--- config.mk ---
export PLATFORM = ihp-sg13g2
export DESIGN_NAME = memofs_loop_stage
export DESIGN_NICKNAME = d
export VERILOG_FILES = /design/src/rtl/memofs_loop_stage_pkg.sv /design/src/rtl/memofs_loop_stage_carry.sv /design/src/rtl/memofs_loop_stage.sv
export SDC_FILE = /design/constraint.sdc
export NUM_CORES = 1
export LEC_CHECK = 0
export BUFFER_PORTS_ARGS = -buffer_cell sg13g2_buf_2
export CORE_UTILIZATION = 56
export DETAILED_ROUTE_END_ITERATION = 7
export HOLD_SLACK_MARGIN = 0.03
export PLACE_DENSITY = 0.84
export SYNTH_ARGS = -nofsm -noshare
export SYNTH_HDL_FRONTEND = slang
export SYNTH_HIERARCHICAL = 1
export SYNTH_SLANG_ARGS = --single-unit
--- constraint.sdc ---
create_clock -name i_clk -period 2.5 [get_ports i_clk]
set_clock_uncertainty 0.15 [all_clocks]
set_input_delay 0.25 -clock i_clk [delete_from_list [all_inputs] [get_ports i_clk]]
set_output_delay 0.25 -clock i_clk [all_outputs]
set_load 0.01 [all_outputs]
--- src/rtl/memofs_loop_stage_pkg.sv ---
// Shared loop-engine configuration: dimensionality, config slot count, address width.
package TauCfg;

    localparam int unsigned DIM            = 3;
    localparam int unsigned N_ICFG         = 4;
    localparam int unsigned GLOBAL_ADDR_BW = 8;

endpackage : TauCfg

--- src/rtl/memofs_loop_stage_carry.sv ---
// Combinational carry logic for an N-dimensional loop nest.
// Finds the innermost-first dimension that can still advance, builds the
// add/reset flag words and the counter values for the next point.
module NDLoopCarry #(
    parameter int unsigned DIM    = TauCfg::DIM,
    parameter int unsigned CNT_BW = TauCfg::GLOBAL_ADDR_BW
) (
    input  logic [CNT_BW-1:0] bound_i      [DIM],
    input  logic [CNT_BW-1:0] cnt_i        [DIM],
    output logic              all_last_o,
    output logic [0:DIM-1]    add_flag_o,
    output logic [0:DIM-1]    reset_flag_o,
    output logic [CNT_BW-1:0] cnt_nxt_o    [DIM],
    output logic              nxt_all_last_o
);

    logic [0:DIM-1] at_last;
    logic           hit;

    // Per-dimension "counter sits on its final value" detection.
    always_comb begin
        at_last = '0;
        for (int k = 0; k < int'(DIM); k++) begin
            at_last[k] = (cnt_i[k] == (bound_i[k] - CNT_BW'(1)));
        end
        all_last_o = &at_last;
    end

    // Scan from innermost outward; the first non-final dimension advances,
    // every dimension inside it is cleared and flagged for reset.
    always_comb begin
        hit          = 1'b0;
        add_flag_o   = '0;
        reset_flag_o = '0;
        for (int k = 0; k < int'(DIM); k++) begin
            cnt_nxt_o[k] = cnt_i[k];
        end
        for (int k = int'(DIM) - 1; k >= 0; k--) begin
            if (!hit) begin
                if (!at_last[k]) begin
                    add_flag_o[k] = 1'b1;
                    cnt_nxt_o[k]  = cnt_i[k] + CNT_BW'(1);
                    hit           = 1'b1;
                end else begin
                    reset_flag_o[k] = 1'b1;
                    cnt_nxt_o[k]    = '0;
                end
            end
        end
    end

    // Whether the point after this carry is the final point of the nest.
    always_comb begin
        nxt_all_last_o = 1'b1;
        for (int k = 0; k < int'(DIM); k++) begin
            if (cnt_nxt_o[k] != (bound_i[k] - CNT_BW'(1))) begin
                nxt_all_last_o = 1'b0;
            end
        end
    end

endmodule : NDLoopCarry

--- src/rtl/memofs_loop_stage.sv ---
// Loop-nest flag generator: accepts a block command (per-dimension trip
// counts plus a config count) and emits one flag word per config slot per
// point of the nest, in row-major order with the last dimension innermost.
module memofs_loop_stage
    import TauCfg::*;
#(
    parameter int unsigned N_CFG  = TauCfg::N_ICFG,
    parameter int unsigned CNT_BW = TauCfg::GLOBAL_ADDR_BW
) (
    input  logic                           i_clk,
    input  logic                           i_rst,
    input  logic                           src_rdy,
    output logic                           src_ack,
    input  logic [CNT_BW-1:0]              i_bound [TauCfg::DIM],
    input  logic [$clog2(N_CFG+1)-1:0]     i_ncfg,
    output logic                           dst_rdy,
    input  logic                           dst_ack,
    output logic [0:TauCfg::DIM-1]         o_reset_flag,
    output logic [0:TauCfg::DIM-1]         o_add_flag,
    output logic [$clog2(N_CFG+1)-1:0]     o_id,
    output logic                           o_islast
);

    localparam int unsigned DIM    = TauCfg::DIM;
    localparam int unsigned CFG_BW = $clog2(N_CFG + 1);

    typedef enum logic {
        S_IDLE = 1'b0,
        S_RUN  = 1'b1
    } state_t;

    state_t              state_q, state_d;

    logic [CNT_BW-1:0]   bound_q [DIM];
    logic [CNT_BW-1:0]   bound_d [DIM];
    logic [CNT_BW-1:0]   cnt_q   [DIM];
    logic [CNT_BW-1:0]   cnt_d   [DIM];
    logic [CFG_BW-1:0]   ncfg_q, ncfg_d;
    logic [CFG_BW-1:0]   id_q, id_d;
    logic [0:DIM-1]      reset_q, reset_d;
    logic [0:DIM-1]      add_q, add_d;
    logic                islast_q, islast_d;

    logic                cmd_ok;
    logic                cmd_single;
    logic                id_last;

    logic                c_all_last;
    logic [0:DIM-1]      c_add;
    logic [0:DIM-1]      c_reset;
    logic [CNT_BW-1:0]   c_cnt_nxt [DIM];
    logic                c_nxt_all_last;

    NDLoopCarry #(
        .DIM    (DIM),
        .CNT_BW (CNT_BW)
    ) u_carry (
        .bound_i        (bound_q),
        .cnt_i          (cnt_q),
        .all_last_o     (c_all_last),
        .add_flag_o     (c_add),
        .reset_flag_o   (c_reset),
        .cnt_nxt_o      (c_cnt_nxt),
        .nxt_all_last_o (c_nxt_all_last)
    );

    // Commands are only taken while idle; reset masks the acknowledge.
    assign src_ack = src_rdy & (state_q == S_IDLE) & ~i_rst;

    // Command legality and the single-word shortcut for the first islast.
    always_comb begin
        cmd_ok     = (i_ncfg != '0) && (i_ncfg <= CFG_BW'(N_CFG));
        cmd_single = (i_ncfg == CFG_BW'(1));
        for (int k = 0; k < int'(DIM); k++) begin
            if (i_bound[k] == '0) begin
                cmd_ok = 1'b0;
            end
            if (i_bound[k] != CNT_BW'(1)) begin
                cmd_single = 1'b0;
            end
        end
    end

    assign id_last = (id_q == (ncfg_q - CFG_BW'(1)));

    // State register.
    always_ff @(posedge i_clk or posedge i_rst) begin
        if (i_rst) begin
            state_q <= S_IDLE;
        end else begin
            state_q <= state_d;
        end
    end

    // Next-state logic.
    always_comb begin
        state_d = state_q;
        unique case (state_q)
            S_IDLE: begin
                if (src_ack && cmd_ok) begin
                    state_d = S_RUN;
                end
            end
            S_RUN: begin
                if (dst_ack && islast_q) begin
                    state_d = S_IDLE;
                end
            end
            default: state_d = S_IDLE;
        endcase
    end

    // Output/datapath next values: latch on accept, step id, then carry.
    always_comb begin
        for (int k = 0; k < int'(DIM); k++) begin
            bound_d[k] = bound_q[k];
            cnt_d[k]   = cnt_q[k];
        end
        ncfg_d   = ncfg_q;
        id_d     = id_q;
        reset_d  = reset_q;
        add_d    = add_q;
        islast_d = islast_q;

        unique case (state_q)
            S_IDLE: begin
                if (src_ack && cmd_ok) begin
                    for (int k = 0; k < int'(DIM); k++) begin
                        bound_d[k] = i_bound[k];
                        cnt_d[k]   = '0;
                    end
                    ncfg_d   = i_ncfg;
                    id_d     = '0;
                    reset_d  = '1;
                    add_d    = '0;
                    islast_d = cmd_single;
                end
            end
            S_RUN: begin
                if (dst_ack) begin
                    if (islast_q) begin
                        for (int k = 0; k < int'(DIM); k++) begin
                            cnt_d[k] = '0;
                        end
                        id_d     = '0;
                        reset_d  = '0;
                        add_d    = '0;
                        islast_d = 1'b0;
                    end else if (!id_last) begin
                        id_d     = id_q + CFG_BW'(1);
                        islast_d = c_all_last &&
                                   ((id_q + CFG_BW'(1)) == (ncfg_q - CFG_BW'(1)));
                    end else begin
                        for (int k = 0; k < int'(DIM); k++) begin
                            cnt_d[k] = c_cnt_nxt[k];
                        end
                        id_d     = '0;
                        reset_d  = c_reset;
                        add_d    = c_add;
                        islast_d = c_nxt_all_last && (ncfg_q == CFG_BW'(1));
                    end
                end
            end
            default: ;
        endcase
    end

    // Datapath and output registers.
    always_ff @(posedge i_clk or posedge i_rst) begin
        if (i_rst) begin
            for (int k = 0; k < int'(DIM); k++) begin
                bound_q[k] <= '0;
                cnt_q[k]   <= '0;
            end
            ncfg_q   <= '0;
            id_q     <= '0;
            reset_q  <= '0;
            add_q    <= '0;
            islast_q <= 1'b0;
        end else begin
            for (int k = 0; k < int'(DIM); k++) begin
                bound_q[k] <= bound_d[k];
                cnt_q[k]   <= cnt_d[k];
            end
            ncfg_q   <= ncfg_d;
            id_q     <= id_d;
            reset_q  <= reset_d;
            add_q    <= add_d;
            islast_q <= islast_d;
        end
    end

    assign dst_rdy      = (state_q == S_RUN);
    assign o_reset_flag = reset_q;
    assign o_add_flag   = add_q;
    assign o_id         = id_q;
    assign o_islast     = islast_q;

endmodule : memofs_loop_stage

# Yosys cells after proc, flatten, opt, wreduce, memory -nomap -nowiden
# Cells that the tools add are included.
[classes] eq_ne=16 n_mul=0 muxes=53 n_addsub=8 bitwise_logic=4 n_reduce_logical=13 n_shift=0 magnitude_cmp=1 div=0
[ops] op="$mux W24" count=4
[ops] op="$pmux W24 S2" count=1
[ops] op="$mux W8" count=5
[ops] op="$mux W3" count=11
[ops] op="$mux W1" count=27
[ops] op="$add A8 B1 Y8 const B" count=3
[ops] op="$eq A8 B8 Y1" count=3
[ops] op="$logic_not A8 Y1" count=3
[ops] op="$ne A8 B1 Y1 const B" count=3
[ops] op="$ne A8 B8 Y1" count=3
[ops] op="$sub A8 B1 Y8 const B" count=3
[ops] op="$pmux W3 S2" count=3
[ops] op="$eq A3 B1 Y1 const B" count=2
[ops] op="$eq A3 B3 Y1" count=2
[ops] op="$reduce_and A3 Y1" count=2
[ops] op="$logic_and A1 B1 Y1" count=5
[ops] op="$pmux W1 S2" count=2
[ops] op="$reduce_and A2 Y1" count=2
[ops] op="$add A3 B1 Y3 const B" count=1
[ops] op="$le A3 B3 Y1 const B" count=1
[ops] op="$ne A3 B1 Y1 const B" count=1
[ops] op="$reduce_bool A3 Y1" count=1
[ops] op="$sub A3 B1 Y3 const B" count=1
[ops] op="$and A1 B1 Y1" count=2
[ops] op="other kinds (3)" count=4
[totals] n_memories=0 rom_bits=0 out_inout_bits=12 latch_bits=0 ramBits=0 regBits=62 inputBits=31 elab_cells=107

# Logic depth before layout (Yosys ltp)
# Gate-level depths: netlist (run 1).
[depth] word_depth=15 mapped_depth=19 mapped_depth_nobuf=17

# Modules after synthesis
# Netlist (run 1), hierarchy kept.
[by_module_without_submodules] module="memofs_loop_stage" area_per_inst_um2=5163.6 seq_area_each_um2=3037.3 n_inst=1 cells_per_inst=258
[by_module_without_submodules] module="NDLoopCarry" area_per_inst_um2=4258.1 seq_area_each_um2=0.0 n_inst=1 cells_per_inst=406

# Worst setup path after synthesis (run 1)
# OpenSTA, ideal clock, no wires.
[synth_path] path_kind="reg2reg" start="reg bound_q[8] (netlist name)" end="reg islast_q (netlist: o_islast)" n_path_buf=2 path_slack_ns=-0.037 path_stages_with_launch=19 period_less_slack_ns=2.537 arrival_ns=2.264 required_time_ns=2.227 setup_ns=0.123 cell_sequence="dfrbpq_1 buf_4 nor4_2 and3_1 mux2_1 nor4_2 nand3_1 buf_4 inv_8 a21oi_1 o21ai_1 xnor2_1 a22oi_1 or2_1 a221oi_1 nand2_1 nor4_1 a221oi_1 a21oi_1"
[synth_lines] element="from (decl)" line="memofs_loop_stage.sv:34" rtl="logic [CNT_BW-1:0] bound_q [DIM];"
[synth_lines] element="from (signal, indexed assignment)" line="memofs_loop_stage.sv:182" rtl="bound_q[k] <= bound_d[k];"
[synth_lines] element="to (signal assigned)" line="memofs_loop_stage.sv:189" rtl="islast_q <= islast_d;"
[synth_lines] element="to (decl)" line="memofs_loop_stage.sv:42" rtl="logic islast_q, islast_d;"

==> results.toml, run 1 <==
[outcome]
outcome = "complete, but fails checks"
violations = "max-fanout violations, negative setup slack"

[placement]
place_area_um2 = 10500
place_ws_ns = -0.217
dp_cells = 812
gp_congestion = 0.528
dpl.hpwl_mm = 16.7
port_buffers = 42

[clock_tree]
cts.sinks = 62
clkTransAtPathRegs_ns = 0.04
cts_made_buffers = 17
clk_latency_ns = 0.33
cts_buffer_depth = 2
clk_root_buffer_cell = "buf_4"
h-tree-depth = 4
cts_tree = "done"

[sta]
worst_slew_pin_slew_ns = 0.538
finalCriticalPeriod_ns = 2.90
max_freq_mhz = 345
drv_fanout = 1
slew-limit-headroom_pct = 78.6
fin_crit_sh_pct = 116
rsz0062_at_grt = "true"
finalMaxSlewViolations = 0
worst_hold_slack_ns = 0.109
hold_viol = 0
setup_viol = 1
worst_slack_ns = -0.400

[logic_synthesis]
synth_warnings = 4
synth_top_area_share_pct = 32.2
syn-num-nets = 695
ys_types = 40
ys_ff_latch = 62
synthCells = 664
syn_area_per_cell_um2 = 14.2
yosysTopAreaCell = "dfrbpq_1"
syn_area_um2 = 9420
synth-seq-area-share_pct = 32.2
synth.area.top_cells = "dfrbpq_1 32%, mux2_1 7.9%, xnor2_1 5.5%"

[final_layout]
fin_cells = 875
fin_area_um2 = 11600
layout_commonest_cell = "buf_1"
area.sequential_um2 = 3040
final_cell_mix = "152 x buf_1, 59 x dfrbpq_1, 58 x buf_2"
fill_cells = 685
multi_input_area_um2 = 5620
area_growth_pct = 23.0
drive_gt1_share_pct = 12.5
antenna_cells = 0
nets = 906

[grt]
antenna_found_initial = 0
grt_use_total_pct = 11.6
overflow = 0
grt_max_degree = 17
grt_pass1_wl_mm = 36.0
grt_pass1_vias = 5502

[worst_setup_path]
r2r_start = "bound_q[0]"
cp.required_ns = 2.55
criticalPathCategory = "reg -> reg"
crit_path_start_kind = "flop"
critPathArrivalTime_ns = 2.95
cp_max_fo = 6
cp-startpoint = "bound_q[0]"
crit_path_end_kind = "flop"

[hold_path]
hp-class = "in -> async"

[floorplanning]
boundaryPins = 43
die_h_um = 165
die_w_um = 165
num_rows = 33
die-area_um2 = 27100
start_util_pct = 58.5
fp.coreArea_um2 = 16100
tapCellCount = 0

[detailed_routing]
drt_first_pass_iters = 5
routed_wl_mm = 24.0
viasPerCell = 6.84
wl_per_cell_um = 27.4
post-route-drc-count = 0
ant_nets = 0
num_vias = 5985
drtIter0Drc = 512

[power_and_ir_drop]
power_density_nw_per_um2 = 425
ir_drop_mv = 6.90
p_leak_nw = 373
finalPower_w = 0.00493

[job]
drv_cap = 0
[final cells by class]
cell class	count	share of cell area, %
Multi-Input combinational cell	500	48.5
Sequential cell	62	26.3
Clock inverter	2	0.0940
Timing Repair Buffer	243	19.1
Inverter	51	2.62
Clock buffer	17	3.38
[synth_stat cells, drive strengths merged]
cell     n
dfrbpq  62
buf     51
inv     51
nor3    50
o21ai   44
mux2    42
a21o    39
nor2    37
xnor2   36
nand2   34
nand2b  27
nor2b   25
and2    22
a21oi   21
nor4    18
nand3   17
a221oi  15
a22oi   13
xor2    13
or2     12
and3     9
nand3b   7
or4      6
and4     5
nand4    5
or3      3
[kinds of logic (layout without fill, tap and decap cells)]
group | count (synthesis) | count (layout) | synth area share, %
AO/OA/AOI/OAI | 132 | 132 | 15.4
XOR/XNOR | 49 | 49 | 7.55
buffers and inverters | 102 | 313 | 8.78
flip-flops | 62 | 62 | 32.2
multiplexers | 42 | 42 | 8.11
AND/OR/NAND/NOR | 277 | 277 | 27.9
[where the power goes]
part / switching, W / total (W) / internal (W)
Sequential: 0.000212 / 0.00194 / 0.00173
Clock: 0.000309 / 0.000792 / 0.000483
Combinational: 0.00117 / 0.00219 / 0.00102
Total: 0.00169 / 0.00493 / 0.00324
[metal layers]
layer	routed length (um)	GRT usage, %
Metal5	15	0
Metal4	2820	1.08
Metal3	9590	16.8
Metal2	11500	29.9
[registers in the layout, summed over array words and instances, names as in the netlist]
name,count
bound_q,24
cnt_q,24
dst_rdy,1
ncfg_q,3
o_add_flag,3
o_id,3
o_islast,1
o_reset_flag,3
[critical path, stage by stage (launching register included)]
cell      delay [ns]
dfrbpq_2        0.20
buf_8           0.09
buf_16          0.07
buf_1           0.08
nand2b_1        0.07
o21ai_1         0.19
a21oi_2         0.10
nor3_2          0.15
nand3_1         0.15
buf_8           0.12
nor3_1          0.15
mux2_1          0.15
xor2_1          0.13
mux2_1          0.13
nand4_1         0.11
a221oi_1        0.21
nand2_1         0.15
nor4_2          0.15
a221oi_1        0.13
a21oi_1         0.09
[final timing paths]
path | to | slack (ns) | cells past startpoint
setup / recovery | o_islast | -0.40 | 19
hold / removal | cnt_q[17] | 0.11 | 2
setup reg to reg | o_islast | -0.40 | 19
hold reg to reg | o_add_flag[0] | 0.16 | 1
max in group asynchronous | cnt_q[23] | 1.51 | 4
min in group i_clk | o_add_flag[0] | 0.16 | 1
[what timing repair did]
| item | in CTS | in global routing |
|---|---|---|
| setup buffers | 2 | 14 |
| pin swaps | 8 | 19 |
| endpoints found under the setup margin | 1 | 1 |
| gates resized for setup | 3 | 19 |
| hold buffers | 28 | 0 |
| endpoints found under the hold margin | 28 | 0 |
[per-stage QoR]
step / util, % / TNS (ns)
4_1_cts: 70.5 / -0.243
3_3_place_gp: 65.0 / -0.0930
2_1_floorplan: - / -0.0373
6_report: 71.9 / -0.400
5_1_grt: 71.9 / -0.534
3_5_place_dp: 65.0 / -0.217
Note: power is estimated with default switching activity, not from simulation.
==> run 2: changes to the inputs <==
- CAP_MARGIN: unset -> 10
- CORE_UTILIZATION: 56 -> 65
- PLACE_DENSITY: 0.84 -> 0.91
- clock period: 2.5 -> 3.68 ns (I/O delays scaled with it)
==> results.toml, run 2 (synthesized netlist as in run 1, its figures left out) <==
[detailed_routing]
viasPerCell = 7.07
num_vias = 5101
wl_metal4_mm = 1.54
routed_wl_mm = 19.2
metal2Wirelength_mm = 9.38
post-route-drc-count = 0
wl_per_cell_um = 26.6
drt_first_pass_iters = 5
dr_wl_metal3_mm = 8.27
ant_nets = 0
drtIter0Drc = 516

[final_layout]
final_cell_mix = "62 x dfrbpq_1, 49 x nor3_1, 49 x inv_1"
drive_gt1_share_pct = 10.7
nets = 753
area_growth_pct = 6.45
final_util_pct = 71.3
antenna_cells = 0
top_regs = "bound_q: 24 flops, cnt_q: 24 flops"
layout_commonest_cell = "dfrbpq_1"

[floorplanning]
fp.coreArea_um2 = 14100
tapCellCount = 0
start_util_pct = 67.0
die-area_um2 = 24100
boundaryPins = 43
die_h_um = 155
num_rows = 31
die_w_um = 155

[worst_setup_path]
reg2reg_to = "o_islast"
critPathArrivalTime_ns = 3.38
critical_path.top_delay_family = "simple AND/OR/NAND/NOR gates"
critPathBufInv = 3
r2r_start = "bound_q[9]"
cp-startpoint = "bound_q[9]"
worst_path_largest_cell_delay_ns = 0.29
cp_max_fo = 8
crit_path_end_kind = "flop"
path_cells = "buf_1, nor4_2, and3_1, mux2_1, nor4_2, nand3_1, inv_8, buf_1, nand2b_2, o21ai_1, xnor2_1, nor4_1, nand4_1, a221oi_1, nand2_1, nor4_1, a221oi_1, a21oi_1"
r2r_slack_ns = 0.36
criticalPathCategory = "reg -> reg"
cp.depth = 18
reg2regPathDepth = 18
crit_path_start_kind = "flop"
cp.required_ns = 3.74
cp_slowest_cell = "nand3_1"

[clock_tree]
h-tree-depth = 4
clk_latency_ns = 0.33
clk_root_buffer_cell = "buf_4"
cts_tree = "done"
clkTransAtPathRegs_ns = 0.04
cts_made_buffers = 17
cts.sinks = 62
cts_buffer_depth = 2
cts_resized = 0
cts_hold_buf = 0
post-cts-setup-buffers = 0

[job]
drv_cap = 0

[grt]
grt_pass1_vias = 4848
grt_max_degree = 17
antenna_found_initial = 0
overflow = 0
grt_use_total_pct = 11.0
grt_pass1_wl_mm = 30.9

[placement]
port_buffers = 42
gp_congestion = 0.552
dpl.hpwl_mm = 15.0
place_ws_ns = 0.454

[sta]
setup_viol = 0
finalMaxSlewViolations = 0
max_freq_mhz = 301
fin_crit_sh_pct = 90.2
rsz0062_at_grt = "false"
worst_slack_ns = 0.359
worst_slew_pin_slew_ns = 0.437
drv_fanout = 1
slew-limit-headroom_pct = 82.6
finalSetupTns_ns = 0
finalCriticalPeriod_ns = 3.32
worst_hold_slack_ns = 0.0857
hold_viol = 0

[power_and_ir_drop]
power_density_nw_per_um2 = 302
ir_drop_mv = 7.79
p_leak_nw = 313
finalPower_w = 0.00303

[outcome]
violations = "max-fanout violations"
outcome = "complete, but fails checks"

[hold_path]
min_path_cells = 2
worstHoldEndpoint = "bound_q[10]"
hp-class = "in -> reg"
hold_start = "i_bound[10]"
-- run 2: worst max-delay path by stage --
| stage | to | slack (ns) |
|---|---|---|
| global placement | o_islast | 0.63 |
| CTS | o_islast | 0.44 |
| finish | o_islast | 0.36 |
| floorplan | o_islast | 1.14 |
| global route | o_islast | 0.12 |
| detailed placement | o_islast | 0.45 |
-- run 2: layer usage --
layer | part of all wire, % | global-route usage, % | vias up
Metal5 | 0.17 | 0 | -
Metal4 | 8.0 | 0.605 | 6
Metal3 | 43 | 16.7 | 306
Metal2 | 49 | 28.1 | 2331
Metal1 | - | - | 2458
-- run 2: worst register-to-register path, stage by stage (launching register included) --
cell	delay, ns
dfrbpq_1	0.17
buf_1	0.14
nor4_2	0.25
and3_1	0.24
mux2_1	0.21
nor4_2	0.22
nand3_1	0.29
inv_8	0.05
buf_1	0.16
nand2b_2	0.14
o21ai_1	0.18
xnor2_1	0.10
nor4_1	0.15
nand4_1	0.14
a221oi_1	0.18
nand2_1	0.10
nor4_1	0.13
a221oi_1	0.12
a21oi_1	0.09
-- run 2: metrics by stage --
stage,instances,cell area [um2]
2_1_floorplan,664,9420
6_report,722,10000
3_5_place_dp,703,9630
5_1_grt,722,10000
4_1_cts,722,10000
3_3_place_gp,703,9630
-- run 2: report_power, final --
group	switching, W	total [W]	internal, W
Combinational	0.000626	0.00116	0.000530
Clock	0.000200	0.000528	0.000329
Sequential	0.000172	0.00135	0.00117
-- run 2: final cells by class --
class | instances | area, um2
fillers | 640 | 4030
clock inverters | 2 | 10.9
clock buffers | 17 | 392
flip-flops and latches | 62 | 3040
repair buffers | 90 | 729
inverters | 51 | 303
multi-input cells | 500 | 5560
